$ cat src/rtl/mips_pkg.sv
// ---------------------------------------------------------------------------
// mips_pkg : shared types and default widths for the memory arbiter
// Rev 1.0
// ---------------------------------------------------------------------------
`default_nettype none

package mips_pkg;

   localparam int unsigned ADDR_W_DEF = 32;
   localparam int unsigned DATA_W_DEF = 32;

   typedef enum logic [1:0] {
      ARB_IDLE   = 2'd0,
      ARB_BUSY_I = 2'd1,
      ARB_BUSY_D = 2'd2,
      ARB_RESP   = 2'd3
   } arb_state_t;

   typedef enum logic {
      GNT_I = 1'b0,
      GNT_D = 1'b1
   } arb_gnt_t;

endpackage

`default_nettype wire

$ cat src/rtl/mips_arb_watchdog.sv
// ---------------------------------------------------------------------------
// mips_arb_watchdog : busy-cycle counter that expires after TIMEOUT cycles
// Rev 1.0
// ---------------------------------------------------------------------------
`default_nettype none

module mips_arb_watchdog #(
   parameter int unsigned TIMEOUT = 255
) (
   input  logic clk,
   input  logic reset,
   input  logic clear_i,
   input  logic enable_i,
   output logic expire_o
);

   generate
      if (TIMEOUT == 0) begin : g_off
         logic unused_w;
         assign unused_w = &{1'b0, clk, reset, clear_i, enable_i};
         assign expire_o = 1'b0;
      end else begin : g_on
         localparam int unsigned CW = $clog2(TIMEOUT + 1);
         logic [CW-1:0] cnt_q;

         always_ff @(posedge clk or posedge reset) begin
            if (reset) begin
               cnt_q <= '0;
            end else if (clear_i) begin
               cnt_q <= '0;
            end else if (enable_i && (cnt_q != CW'(TIMEOUT))) begin
               cnt_q <= cnt_q + 1'b1;
            end
         end

         // cnt_q counts completed busy cycles, so the TIMEOUT-th one expires
         assign expire_o = enable_i && (cnt_q == CW'(TIMEOUT - 1));
      end
   endgenerate

endmodule

`default_nettype wire

$ cat src/rtl/mips_mem_arbiter.sv
// ---------------------------------------------------------------------------
// mips_mem_arbiter : shares one memory port between fetch and data stages
// Rev 1.0
// ---------------------------------------------------------------------------
`default_nettype none

module mips_mem_arbiter
   import mips_pkg::*;
#(
   parameter int unsigned ADDR_W       = ADDR_W_DEF,
   parameter int unsigned DATA_W       = DATA_W_DEF,
   parameter int unsigned STARVE_LIMIT = 4,
   parameter int unsigned TIMEOUT      = 255
) (
   input  logic                clk,
   input  logic                reset,
   input  logic                if_req,
   input  logic [ADDR_W-1:0]   if_addr,
   output logic [DATA_W-1:0]   if_rdata,
   output logic                if_done,
   input  logic                dm_req,
   input  logic                dm_we,
   input  logic [ADDR_W-1:0]   dm_addr,
   input  logic [DATA_W-1:0]   dm_wdata,
   input  logic [DATA_W/8-1:0] dm_be,
   output logic [DATA_W-1:0]   dm_rdata,
   output logic                dm_done,
   output logic                mem_req,
   output logic                mem_we,
   output logic [ADDR_W-1:0]   mem_addr,
   output logic [DATA_W-1:0]   mem_wdata,
   output logic [DATA_W/8-1:0] mem_be,
   input  logic                mem_ack,
   input  logic [DATA_W-1:0]   mem_rdata,
   output logic                stall_fetch,
   output logic                stall_mem,
   output logic                err_timeout
);

   localparam int unsigned BE_W = DATA_W / 8;
   localparam int unsigned SW   = $clog2(STARVE_LIMIT + 1);

   arb_state_t        state_q, state_d;
   logic              mem_req_q, mem_req_d;
   logic              mem_we_q, mem_we_d;
   logic [ADDR_W-1:0] mem_addr_q, mem_addr_d;
   logic [DATA_W-1:0] mem_wdata_q, mem_wdata_d;
   logic [BE_W-1:0]   mem_be_q, mem_be_d;
   logic [DATA_W-1:0] if_rdata_q, if_rdata_d;
   logic [DATA_W-1:0] dm_rdata_q, dm_rdata_d;
   logic              if_done_q, if_done_d;
   logic              dm_done_q, dm_done_d;
   logic              err_q, err_d;
   logic [SW-1:0]     starve_q, starve_d;

   arb_gnt_t          gnt_w;
   logic              busy_w;
   logic              expire_w;
   logic              starved_w;

   assign busy_w    = (state_q == ARB_BUSY_I) || (state_q == ARB_BUSY_D);
   assign starved_w = if_req && (starve_q == SW'(STARVE_LIMIT));
   assign gnt_w     = (dm_req && !starved_w) ? GNT_D : GNT_I;

   mips_arb_watchdog #(
      .TIMEOUT (TIMEOUT)
   ) u_watchdog (
      .clk      (clk),
      .reset    (reset),
      .clear_i  (!busy_w),
      .enable_i (busy_w),
      .expire_o (expire_w)
   );

   always_comb begin
      state_d     = state_q;
      mem_req_d   = mem_req_q;
      mem_we_d    = mem_we_q;
      mem_addr_d  = mem_addr_q;
      mem_wdata_d = mem_wdata_q;
      mem_be_d    = mem_be_q;
      if_rdata_d  = if_rdata_q;
      dm_rdata_d  = dm_rdata_q;
      if_done_d   = 1'b0;
      dm_done_d   = 1'b0;
      err_d       = err_q;
      starve_d    = starve_q;

      case (state_q)
         ARB_IDLE: begin
            if (!if_req) begin
               starve_d = '0;
            end
            if (dm_req || if_req) begin
               mem_req_d = 1'b1;
               if (gnt_w == GNT_D) begin
                  state_d     = ARB_BUSY_D;
                  mem_we_d    = dm_we;
                  mem_addr_d  = dm_addr;
                  mem_wdata_d = dm_wdata;
                  mem_be_d    = dm_be;
                  if (if_req && (starve_q != SW'(STARVE_LIMIT))) begin
                     starve_d = starve_q + 1'b1;
                  end
               end else begin
                  state_d     = ARB_BUSY_I;
                  mem_we_d    = 1'b0;
                  mem_addr_d  = if_addr;
                  mem_wdata_d = '0;
                  mem_be_d    = '1;
                  starve_d    = '0;
               end
            end
         end

         ARB_BUSY_I, ARB_BUSY_D: begin
            // An ack landing on the expiry cycle is a normal completion
            if (mem_ack || expire_w) begin
               state_d   = ARB_RESP;
               mem_req_d = 1'b0;
               if (!mem_ack) begin
                  err_d = 1'b1;
               end
               if (state_q == ARB_BUSY_D) begin
                  dm_done_d  = 1'b1;
                  dm_rdata_d = mem_ack ? mem_rdata : '0;
               end else begin
                  if_done_d  = 1'b1;
                  if_rdata_d = mem_ack ? mem_rdata : '0;
               end
            end
         end

         ARB_RESP: begin
            state_d = ARB_IDLE;
         end

         default: begin
            state_d = ARB_IDLE;
         end
      endcase
   end

   always_ff @(posedge clk or posedge reset) begin
      if (reset) begin
         state_q     <= ARB_IDLE;
         mem_req_q   <= 1'b0;
         mem_we_q    <= 1'b0;
         mem_addr_q  <= '0;
         mem_wdata_q <= '0;
         mem_be_q    <= '0;
         if_rdata_q  <= '0;
         dm_rdata_q  <= '0;
         if_done_q   <= 1'b0;
         dm_done_q   <= 1'b0;
         err_q       <= 1'b0;
         starve_q    <= '0;
      end else begin
         state_q     <= state_d;
         mem_req_q   <= mem_req_d;
         mem_we_q    <= mem_we_d;
         mem_addr_q  <= mem_addr_d;
         mem_wdata_q <= mem_wdata_d;
         mem_be_q    <= mem_be_d;
         if_rdata_q  <= if_rdata_d;
         dm_rdata_q  <= dm_rdata_d;
         if_done_q   <= if_done_d;
         dm_done_q   <= dm_done_d;
         err_q       <= err_d;
         starve_q    <= starve_d;
      end
   end

   assign mem_req     = mem_req_q;
   assign mem_we      = mem_we_q;
   assign mem_addr    = mem_addr_q;
   assign mem_wdata   = mem_wdata_q;
   assign mem_be      = mem_be_q;
   assign if_rdata    = if_rdata_q;
   assign dm_rdata    = dm_rdata_q;
   assign if_done     = if_done_q;
   assign dm_done     = dm_done_q;
   assign err_timeout = err_q;
   assign stall_fetch = if_req & ~if_done_q;
   assign stall_mem   = dm_req & ~dm_done_q;

endmodule

`default_nettype wire

$ cat config.mk
export PLATFORM = ihp-sg13g2
export DESIGN_NAME = mips_mem_arbiter
export DESIGN_NICKNAME = d
export VERILOG_FILES = /design/src/rtl/mips_pkg.sv /design/src/rtl/mips_arb_watchdog.sv /design/src/rtl/mips_mem_arbiter.sv
export SDC_FILE = /design/constraint.sdc
export NUM_CORES = 1
export LEC_CHECK = 0
export ABC_AREA = 1
export ABC_CLOCK_PERIOD_IN_PS = 4940
export BUFFER_PORTS_ARGS = -buffer_cell sg13g2_buf_1
export CORE_ASPECT_RATIO = 1.1
export CORE_MARGIN = 20
export CORE_UTILIZATION = 45
export DETAILED_ROUTE_END_ITERATION = 7
export HOLD_SLACK_MARGIN = 0.06
export PLACE_DENSITY = 0.73
export SETUP_SLACK_MARGIN = 0.15
export SLEW_MARGIN = 20
export SYNTH_ARGS = -nofsm -noshare
export SYNTH_HDL_FRONTEND = slang
export SYNTH_SLANG_ARGS = --single-unit
$ cat constraint.sdc
create_clock -name clk -period 4.94 [get_ports clk]
set_clock_uncertainty 0.1 [all_clocks]
set_input_delay 0.494 -clock clk [delete_from_list [all_inputs] [get_ports clk]]
set_output_delay 0.494 -clock clk [all_outputs]
set_load 0.05 [all_outputs]
[After elaboration in Yosys (flattened, before gate mapping)]
Cells that the tools add are included.
Word-level totals
  bits in registers: 150
  input bits: 138
  word-level logic and storage cells: 74
Cells by class
  add/sub/neg operators: 2
  equality and inequality tests: 10
  mux-type cells: 25
  bitwise gates (word level): 6
  reduce and logical (&&, ||, !) cells: 18
Operators with widths (number)
  $mux 32: 3
  $mux 8: 2
  $mux 3: 4
  $reduce_and 3->1: 4
  $mux 1: 10
  $add 8x1->8 const B: 1
  $eq 8x8->1 const B: 1
  $ne 8x8->1 const B: 1
  $mux 2: 3
  $pmux 2 s3: 1
  $logic_and 1x1->1: 5
  $eq 2x2->1 const B: 2
  $mux 4: 1
  $ne 2x2->1 const B: 2
  $not 1->1: 4
  $reduce_and 2->1: 2
  $add 3x1->3 const B: 1
  $eq 3x3->1 const B: 1
  $logic_or 1x1->1: 3
  $ne 3x3->1 const B: 1
  $and 1x1->1: 2
  $eq 2x1->1 const B: 1
  $logic_not 2->1: 1
  $ne 2x1->1 const B: 1
  other kinds (4): 4

[Logic depth before layout (Yosys ltp)]
Gate-level depths: netlist (run 1).
  depth after elaboration: 8
  mapped depth: 10
  depth with buffers taken out: 8

[Cells and area by module]
From an unflattened synthesis (run 1), not the netlist that was laid out.
Second synthesis, totals
  cell total of the unflattened synthesis: 833
  area, all modules: 13098.0 µm²
Modules (own cells, without submodules)
  mips_mem_arbiter: instances 1, cells an instance 773, area an instance 12254.3 µm², sequential area each 6956.4 µm²
  mips_arb_watchdog: instances 1, cells an instance 60, area an instance 843.7 µm², sequential area each 391.9 µm²

[Worst setup path before layout (run 1)]
No wires, ideal clock.
  kind: input to output
  from: input port if_req
  to: output port stall_fetch
  arrival: 0.842 ns
  required time: 4.346 ns
  slack: 3.504 ns
  stages on the path: 2
  path buffers: 0
  cell sequence: inv_1 > nor2_1
Between the ends
  word-level cells in the longest chain between the ends: 1
RTL lines
  start, declared: RTL line mips_mem_arbiter.sv:17  | input logic if_req,
  $and 1x1->1: RTL line mips_mem_arbiter.sv:184  | assign stall_fetch = if_req & ~if_done_q;
  end, declared: RTL line mips_mem_arbiter.sv:35  | output logic stall_fetch,
No other way between the ends.

[Final worst setup path (run 1)]
  from: register state_q[0]
  to: register mem_wdata_q[13], in the netlist mem_wdata[13]
Between the ends
  word-level cells in the longest chain between the ends: 2
RTL lines
  start, declared: RTL line mips_mem_arbiter.sv:43  | arb_state_t state_q, state_d;
  start signal, assigned: RTL line mips_mem_arbiter.sv:159  | state_q <= state_d;
  $logic_not 2->1: RTL line mips_mem_arbiter.sv:89  | case (state_q)
  $reduce_and 2->1 (no line)
  end signal, assigned: RTL line mips_mem_arbiter.sv:163  | mem_wdata_q <= mem_wdata_d;
  end, declared: RTL line mips_mem_arbiter.sv:47  | logic [DATA_W-1:0] mem_wdata_q, mem_wdata_d;
No other way between the ends.
A chain may end at the register's enable or synchronous reset.

==> reports/metrics.yaml, run 1 <==
timing:
  rsz0062_at_grt: "false"
  tns_ns: 0
  worst_slack_ns: 2.947
  hold_ws_ns: 0.1832
  fmax_ghz: 0.5018
  tightest_slew_ns: 0.3664
  slew_violations: 0
  period_minus_slack_ns: 1.993
  relSlewSlack_pct: 85.39
  drv_fanout: 1
  setup_viol: 0
  hold_viol: 0
  fin_crit_sh_pct: 40.34
place:
  io_buffers: 276
  hpwl_mm: 23.51
  place_congestion: 0.6684
  post-place-ws_ns: 2.697
logic_synthesis:
  yosysTopAreaCell: "dfrbpq_1"
  synth_area_per_cell_um2: 17.25
  synth.net_count: 824
  synth_top_area_share_pct: 62.10
  netlist-cell-type-count: 24
  netlist_instances: 686
  yosysSeqAreaShare_pct: 62.10
  netlist_area_um2: 11830
  ys_warn_count: 1
  yosys-top-cells-area: "dfrbpq_1, nand2_1, o21ai_1"
  synth-seq-cells: 150
setup_path:
  path_max_fanout: 8
  cp-startpoint: "state_q[0]"
  setup.worst_path.end_class: "register"
  regToRegStartpoint: "state_q[0]"
  cpPeakStageDelay_ns: 0.36
  r2r_slack_ns: 2.95
  timing.rr.end: "mem_wdata[13]"
  worstPathArrival_ns: 2.14
  critPathBufInv: 5
  crit_path_top_delay_cell: "nor2b_1"
  path_delay_family: "buffers and inverters"
  timing.critical_path.mode_cell: "buf_1"
  r2r_cells: 9
  critPathKind: "register to register"
  cp.required_ns: 5.09
  cp-start-kind: "register"
  crit_chain: "nor2_2, nor2b_1, buf_1, buf_1, buf_1, buf_1, buf_1, nand3_1, o21ai_1"
finish:
  multi_input_area_um2: 3426
  nets: 1193
  register_area_um2: 7348
  drive_above_1_share_pct: 5.550
  diodes: 0
  syn2layout_area_growth_pct: 30.77
  fill_cells: 1359
pwr:
  peakVddDrop_v: 0.004407
  report.power.total_mw: 5.770
  power_leakage_nw: 727.2
  power_density_nw_per_um2: 372.8
clock_tree:
  hold_buffers: 0
  post_cts_resized: 0
  h-tree-depth: 5
  cts_tree: "built"
  cts_buffers: 49
  cts_setup_buffers: 0
  root_buffer: "buf_8"
  worstSkewPairLatency_ns: 0.36
  clkSinkCount: 150
  cts.clk_slew.worst_paths_ns: 0.02
  cts_buffer_depth: 3
floorplan:
  dieArea_um2: 40880
  floorplan.initialDensity_pct: 46.18
  core_um2: 25630
  die_h_um: 210.1
  nWellTaps: 0
  fp.dieW_um: 194.6
  rows: 44
  io_pins: 277
global_routing:
  grt_overflow_total: 0
  antenna_found_initial: 0
  grt_pass1_wl_mm: 43.36
  grt_start_max_net_pins: 17
  gr-usage-all-layers_pct: 9.377
  grt_pass1_vias: 6082
drt:
  ant_nets: 0
  first_iter_violations: 359
  firstDrtPassIters: 4
  drt-total-wl_mm: 28.73
  vias: 5902
  drc: 0
  drt-wirelength-per-cell_um: 27.03
  viasPerCell: 5.552
worst_hold_path:
  whs_path_depth: 2
  worst_hold_path_type: "register to register"
  hold_end: "err_timeout"
  holdCritStartpoint: "err_timeout"
status:
  violations: "fanout limit"
  outcome: "complete, but fails checks"
flow_run:
  cap_violations: 0
power by group:
group / total (mW) / internal [mW] / switching, mW
sequential: 2.59 / 2.40 / 0.190
combinational: 1.81 / 0.404 / 1.40
clock: 1.38 / 0.965 / 0.412
total: 5.77 / 3.76 / 2.00
through the flow:
step | cells | utilization, % | area (µm²)
after CTS | 1063 | 60.39 | 15480
after detailed placement | 1004 | 54.30 | 13920
after global routing | 1063 | 60.39 | 15480
final | 1063 | 60.39 | 15480
after floorplan | 686 | - | 11830
after global placement | 1004 | 54.30 | 13920
synthesized netlist by cell type (all sizes together):
| cell type | count |
|---|---|
| a21o | 1 |
| nand2 | 153 |
| nor2 | 15 |
| nor2b | 2 |
| a21oi | 39 |
| o21ai | 105 |
| dfrbpq | 150 |
| nand3b | 1 |
| nand2b | 3 |
| a22oi | 36 |
| xor2 | 1 |
| inv | 94 |
| nor3 | 1 |
| a221oi | 1 |
| nand3 | 39 |
| buf | 44 |
| xnor2 | 1 |
registers in the layout (all words and copies together), names as in the netlist:
signal / flops
state_q: 2
u_watchdog.g_on.cnt_q: 8
mem_we: 1
mem_req: 1
starve_q: 3
mem_be: 4
mem_addr: 32
dm_done: 1
mem_wdata: 32
if_rdata: 32
err_timeout: 1
dm_rdata: 32
if_done: 1
layout make-up:
class	instances	share of cell area, %
sequential	150	47.49
multi-input combinational	398	22.14
timing repair buffer	362	16.98
clock buffer	49	9.720
inverter	94	3.330
clock inverter	10	0.3517
cells in the final DEF, fill, tap and decap left out, types with 2 or more instances in the layout:
master    Yosys  layout
a21oi_1      39      39
a22oi_1      36      36
buf_1        17     362
buf_16        0      16
buf_8        11      33
dfrbpq_1    150     150
inv_1        92     102
inv_2         2       2
nand2_1     148     148
nand2_2       5       5
nand2b_1      2       2
nand3_1      39      39
nor2_1       13      13
nor2_2        2       2
nor2b_1       2       2
o21ai_1     105     105
kinds of logic after synthesis:
family,count (synthesis),synth area share [%]
XOR/XNOR,2,0.2454
AO/OA/AOI/OAI,182,14.57
buffers and inverters,138,8.955
AND/OR/NAND/NOR,214,14.12
flip-flops,150,62.10
routing by layer:
layer	global-route usage (%)	up-vias	wire length (µm)
Metal5	0	-	0
Metal3	15.88	88	14010
Metal4	0.05415	0	393
Metal1	-	3108	-
Metal2	22.27	2706	14320
worst max-delay path by stage:
| stage | endpoint | slack [ns] | cells after the start |
|---|---|---|---|
| 2_1_floorplan | dm_done | 1.58 | 1 |
| 3_3_place_gp | mem_wdata[12] | 2.78 | 10 |
| 3_5_place_dp | mem_wdata[13] | 2.70 | 10 |
| 4_1_cts | mem_wdata[13] | 2.94 | 9 |
| 5_1_grt | mem_wdata[11] | 2.79 | 9 |
| 6_report | mem_wdata[13] | 2.95 | 9 |
worst reg2reg max path, delay by kind of cell, from the launching register on:
kind / cells / stage delay (ns)
buffers and inverters: 5 / 0.90
AO/OA/AOI/OAI: 1 / 0.05
AND/OR/NAND/NOR: 3 / 0.61
flip-flops: 1 / 0.21
(Power assumes the default switching activity.)
==> run 2, diff against run 1 <==
ABC_AREA = 0   (was 1)
ABC_CLOCK_PERIOD_IN_PS = 1900   (was 4940)
clock period = 1.9 ns   (was 4.94 ns; I/O delays follow)
==> run 2 against run 1 <==
Compared with the run above:
- the flow still finishes with violations (fanout limit)
- sequential cell count is the same
- setup slack lost 2.8 ns
- largest cell class unchanged
- final cell count grew 9.0%
- core utilization grew 9.1 points
- sequential share of layout area shrank 6.4 points
- largest power group unchanged
- critical path type is now input port to register
- worst hold slack lost 0.10 ns
- clock power grew to 2.6 times the previous value
==> reports/metrics.yaml, run 2 <==
clock_tree:
  cts_buffers: 49
  clkSinkCount: 150
  root_buffer: "buf_8"
  h-tree-depth: 5
  cts_buffer_depth: 3
  cts.clk_slew.worst_paths_ns: 0.03
  worstSkewPairLatency_ns: 0.38
  cts_tree: "built"
drt:
  routedLengthmetal2_mm: 17.82
  drt-total-wl_mm: 34.11
  first_iter_violations: 408
  viasPerCell: 5.735
  vias: 6647
  metal3_length_mm: 14.71
  drc: 0
  ant_nets: 0
  drt-wirelength-per-cell_um: 29.43
  firstDrtPassIters: 4
  wl_metal4_mm: 1.578
global_routing:
  grt_pass1_wl_mm: 50.86
  antenna_found_initial: 0
  gr-usage-all-layers_pct: 10.95
  grt_pass1_vias: 6823
  top_usage_layer: "Metal2"
  metal3_usage_pct: 16.35
  metal4_usage_pct: 0.6781
  grt_overflow_total: 0
  grtUsagemetal2_pct: 28.20
  grt_start_max_net_pins: 17
logic_synthesis:
  synth_flop_cell: "dfrbpq_1"
  netlist_instances: 639
  yosysTopAreaCell: "dfrbpq_1"
  synth_area_per_cell_um2: 18.74
  yosys-top-cells-area: "dfrbpq_1, a21o_1, and2_1"
  netlist-cell-type-count: 25
  synth_top_area_share_pct: 61.36
  synth-seq-cells: 150
  netlist_area_um2: 11980
  yosysMostFrequentCell: "dfrbpq_1"
  yosys-top-cells-count: "dfrbpq_1, inv_1, and2_1, a21o_1, a21oi_1"
  ys_warn_count: 1
  synth.net_count: 777
  yosysSeqAreaShare_pct: 61.36
floorplan:
  fp.dieW_um: 195.6
  core_um2: 25790
  die_h_um: 211.1
  floorplan.initialDensity_pct: 46.45
  rows: 44
  nWellTaps: 0
  dieArea_um2: 41280
  io_pins: 277
setup_path:
  worstPathArrival_ns: 1.90
  path_max_fanout: 8
  critPathKind: "input port to register"
  cp-startpoint: "if_req"
  cp-start-kind: "input port"
  setup.worst_path.end_class: "register"
  cp.required_ns: 2.06
  regToRegStartpoint: "state_q[0]"
finish:
  nets: 1289
  drive_above_1_share_pct: 6.471
  final_cell_mix: "buf_1, dfrbpq_1, dlygate4sd3_1, inv_1, and2_1"
  fill_cells: 1082
  layout_commonest_cell: "buf_1"
  instances_no_fill: 1159
  syn2layout_area_growth_pct: 49.51
  diodes: 0
place:
  io_buffers: 276
  place_inst: 956
  place_congestion: 0.6259
  hpwl_mm: 22.83
timing:
  hold_viol: 0
  setup_viol: 0
  period_minus_slack_ns: 1.742
  tns_ns: 0
  tightest_slew_ns: 0.2887
  fmax_ghz: 0.5742
  rsz0062_at_grt: "true"
  drv_fanout: 1
  hold_ws_ns: 0.08251
  fin_crit_sh_pct: 91.66
  slew_violations: 0
  relSlewSlack_pct: 88.49
flow_run:
  cap_violations: 0
pwr:
  peakVddDrop_v: 0.006562
  p_switching_mw: 5.067
  report.power.total_mw: 15.45
  p_int_mw: 10.38
  p_clk_share_pct: 23.3
  power_leakage_nw: 668.1
  combPwrFrac_pct: 34.5
  seqPwrFrac_pct: 42.2
  swShare_pct: 32.80
  power_density_nw_per_um2: 862.6
status:
  violations: "fanout limit"
  outcome: "complete, but fails checks"
worst_hold_path:
  worst_hold_path_type: "input port to async pin"
==> run 2: path summary, 6_finish.rpt <==
kind / to / slack, ns / cells past startpoint
setup / recovery: mem_addr[4] / 0.16 / 9
hold / removal: if_rdata[9] / 0.08 / 3
setup reg to reg: mem_addr[29] / 0.20 / 8
hold reg to reg: err_timeout / 0.18 / 1
max in group asynchronous: dm_rdata[18] / 1.18 / 4
min in group clk: err_timeout / 0.18 / 1
==> run 2: kinds of logic after synthesis <==
group	share of synthesized area, %
AO/OA/AOI/OAI	16.65
XOR/XNOR	0.1212
buffers and inverters	8.757
flip-flops	61.36
multiplexers	0.3030
AND/OR/NAND/NOR	12.80
==> run 2: layout make-up <==
| type | count | area (µm²) | area share (%) |
|---|---|---|---|
| Timing Repair Buffer | 508 | 4995 | 27.90 |
| Inverter | 76 | 419.1 | 2.341 |
| Clock inverter | 10 | 54.43 | 0.3040 |
| Clock buffer | 49 | 1504 | 8.400 |
| Sequential cell | 150 | 7348 | 41.04 |
| Multi-Input combinational cell | 366 | 3585 | 20.02 |
==> run 2: per-stage QoR <==
stage / util, % / instance area, µm² / worst slack, ns
finish: 69.44 / 17910 / 0.1584
global route: 69.44 / 17910 / 0.1244
CTS: 69.20 / 17840 / 0.1526
detailed placement: 54.41 / 14030 / 0.4264
global placement: 54.41 / 14030 / 0.4899
floorplan: - / 11980 / 0.6747
==> run 2: timing repair <==
| item | CTS | global route |
|---|---|---|
| hold endpoints to repair | 138 | 0 |
| gates resized for setup | 0 | 9 |
| setup buffers | 0 | 6 |
| endpoints found under the setup margin | 0 | 29 |
| hold buffers | 138 | 0 |
==> run 2: power groups by stage <==
| stage | clock [mW] | sequential [mW] | combinational [mW] |
|---|---|---|---|
| CTS | 3.62 | 6.49 | 5.22 |
| global route | 3.79 | 6.60 | 5.66 |
| detailed placement | 0 | 6.50 | 4.58 |
| global placement | 0 | 6.50 | 4.51 |
| finish | 3.60 | 6.51 | 5.33 |
| floorplan | 0 | 8.42 | 1.46 |
==> run 2: routing by layer <==
layer,vias up,part of all wire [%]
Metal5,-,0
Metal4,0,4.6
Metal3,230,43
Metal2,3137,52
Metal1,3280,-
==> run 2: worst max-delay path, stage by stage <==
cell,delay (ns)
dlygate4sd3_1,0.37
buf_1,0.11
nor2b_1,0.10
a21oi_1,0.13
buf_1,0.21
buf_1,0.19
a21oi_1,0.12
a22oi_1,0.08
dlygate4sd3_1,0.39
==> run 3, diff against run 2 <==
ABC_AREA = default   (was 0)
CORE_ASPECT_RATIO = 1.4   (was 1.1)
==> run 3 against run 2 <==
Compared with the run above:
- the flow still finishes with violations (fanout limit)
- core utilization fell by 0.29 points
- first-iteration DRC count rose by 27%
- final cell count rose by 0.43%
- clock power barely moved
- sequential share of layout area fell by 0.079 points
- global-route usage fell by 0.10 points
- worst hold slack got worse by 0.011 ns
- critical path type is now register to register
- critical endpoint is now mem_addr[0]
==> reports/metrics.yaml, run 3 (synthesis results as in run 2) <==
global_routing:
  antenna_found_initial: 0
  grt_pass1_wl_mm: 50.75
  grt_start_max_net_pins: 17
  grt_pass1_vias: 6861
  gr-usage-all-layers_pct: 10.85
  grt_overflow_total: 0
setup_path:
  cp-startpoint: "state_q[0]"
  r2r_slack_ns: 0.20
  cp-start-kind: "register"
  timing.rr.end: "mem_addr[0]"
  regToRegStartpoint: "state_q[0]"
  r2r_cells: 8
  path_max_fanout: 7
  critPathKind: "register to register"
  cp.required_ns: 2.05
  setup.worst_path.end_class: "register"
  worstPathArrival_ns: 1.85
  cp-endpoint: "mem_addr[0]"
timing:
  tns_ns: 0
  period_minus_slack_ns: 1.702
  relSlewSlack_pct: 82.12
  tightest_slew_ns: 0.4484
  rsz0062_at_grt: "true"
  slew_violations: 0
  fmax_ghz: 0.5874
  hold_viol: 0
  fin_crit_sh_pct: 89.60
  setup_viol: 0
  drv_fanout: 1
finish:
  final_cell_mix: "buf_1, dfrbpq_1, dlygate4sd3_1, inv_1, and2_1"
  final_util_pct: 69.15
  layout_commonest_cell: "buf_1"
  nets: 1294
  syn2layout_area_growth_pct: 49.80
  fill_cells: 1088
  diodes: 0
  drive_above_1_share_pct: 6.100
floorplan:
  core_um2: 25950
  dieArea_um2: 41450
  die_h_um: 233.0
  fp.dieW_um: 177.9
  nWellTaps: 0
  rows: 50
  io_pins: 277
  floorplan.initialDensity_pct: 46.16
clock_tree:
  cts.clk_slew.worst_paths_ns: 0.03
  cts_buffers: 49
  root_buffer: "buf_8"
  h-tree-depth: 5
  worstSkewPairLatency_ns: 0.37
  clkSinkCount: 150
  cts_tree: "built"
  cts_buffer_depth: 3
drt:
  first_iter_violations: 520
  ant_nets: 0
  viasPerCell: 5.713
  vias: 6650
  drc: 0
  drt-wirelength-per-cell_um: 29.21
  firstDrtPassIters: 5
  wl_metal4_mm: 1.841
  drt-total-wl_mm: 34.00
  routedLengthmetal2_mm: 17.76
  metal3_length_mm: 14.40
pwr:
  p_switching_mw: 5.070
  combPwrFrac_pct: 34.1
  peakVddDrop_v: 0.01338
  swShare_pct: 32.96
  p_int_mw: 10.31
  power_density_nw_per_um2: 857.3
  seqPwrFrac_pct: 42.4
  power_leakage_nw: 673.4
  p_clk_share_pct: 23.6
place:
  hpwl_mm: 22.85
  io_buffers: 276
  place_congestion: 0.5831
flow_run:
  cap_violations: 0
status:
  outcome: "complete, but fails checks"
  violations: "fanout limit"
worst_hold_path:
  worst_hold_path_type: "input port to register"
run 3: cell count changes in the layout (fill, tap and decap cells not counted):
cell	previous run	this run
buf_1	350	360
buf_2	18	13
buf_8	34	35
dlygate4sd3_1	138	137
run 3: power groups by stage:
stage                     registers [mW]  logic (mW)  clock network, mW
after global placement              6.50        4.52                  0
after detailed placement            6.52        4.57                  0
after global routing                6.62        5.57               3.80
final                               6.52        5.24               3.62
after CTS                           6.50        5.13               3.65
after floorplan                     8.42        1.46                  0
run 3: how the worst min path moves through the flow:
stage	from	endpoint	slack (ns)	depth (start not counted)
3_3_place_gp	mem_addr[17]	mem_addr[17]	0.18	2
2_1_floorplan	u_watchdog.g_on.cnt_q[7]	u_watchdog.g_on.cnt_q[7]	0.17	2
3_5_place_dp	u_watchdog.g_on.cnt_q[7]	u_watchdog.g_on.cnt_q[7]	0.19	2
4_1_cts	mem_ack	err_timeout	0.06	3
5_1_grt	mem_ack	err_timeout	0.06	3
6_report	mem_ack	err_timeout	0.07	3
run 3: area by class of cell:
type / instances / area [µm²] / share of cell area, %
clock inverters: 10 / 54.43 / 0.3034
multi-input cells: 366 / 3585 / 19.98
clock buffers: 49 / 1504 / 8.384
inverters: 76 / 419.1 / 2.336
repair buffers: 513 / 5030 / 28.03
flip-flops and latches: 150 / 7348 / 40.96
run 3: worst max-delay path: stages, from the launching register on:
cell,delay [ns]
dfrbpq_1,0.19
nor2_1,0.16
o21ai_1,0.09
buf_4,0.11
buf_1,0.12
buf_1,0.14
a21oi_1,0.16
a22oi_1,0.10
dlygate4sd3_1,0.41
run 3: stage by stage:
stage	instance area, µm²	worst slack, ns	cells	total power [mW]	hold slack [ns]
after floorplan	11980	0.6747	639	9.882	0.1709
after global placement	14100	0.4609	964	11.02	0.1832
after detailed placement	14100	0.4218	965	11.10	0.1865
after CTS	17900	0.1591	1161	15.28	0.06224
after global routing	17940	0.1156	1164	15.99	0.06031
final	17940	0.1976	1164	15.38	0.07196
run 3: timing repair:
item / 4_1_cts / 5_1_grt
setup buffers: 0 / 3
gates resized for setup: 0 / 6
hold endpoints to repair: 136 / 0
setup endpoints to repair: 0 / 22
hold buffers: 137 / 0
run 3: per-layer routing:
metal   part of all wire [%]  up-vias  track usage (%)
Metal1                     -     3301                -
Metal2                    52     3096            28.07
Metal3                    42      253            15.69
Metal4                   5.4        0            1.069
Metal5                     0        -                0
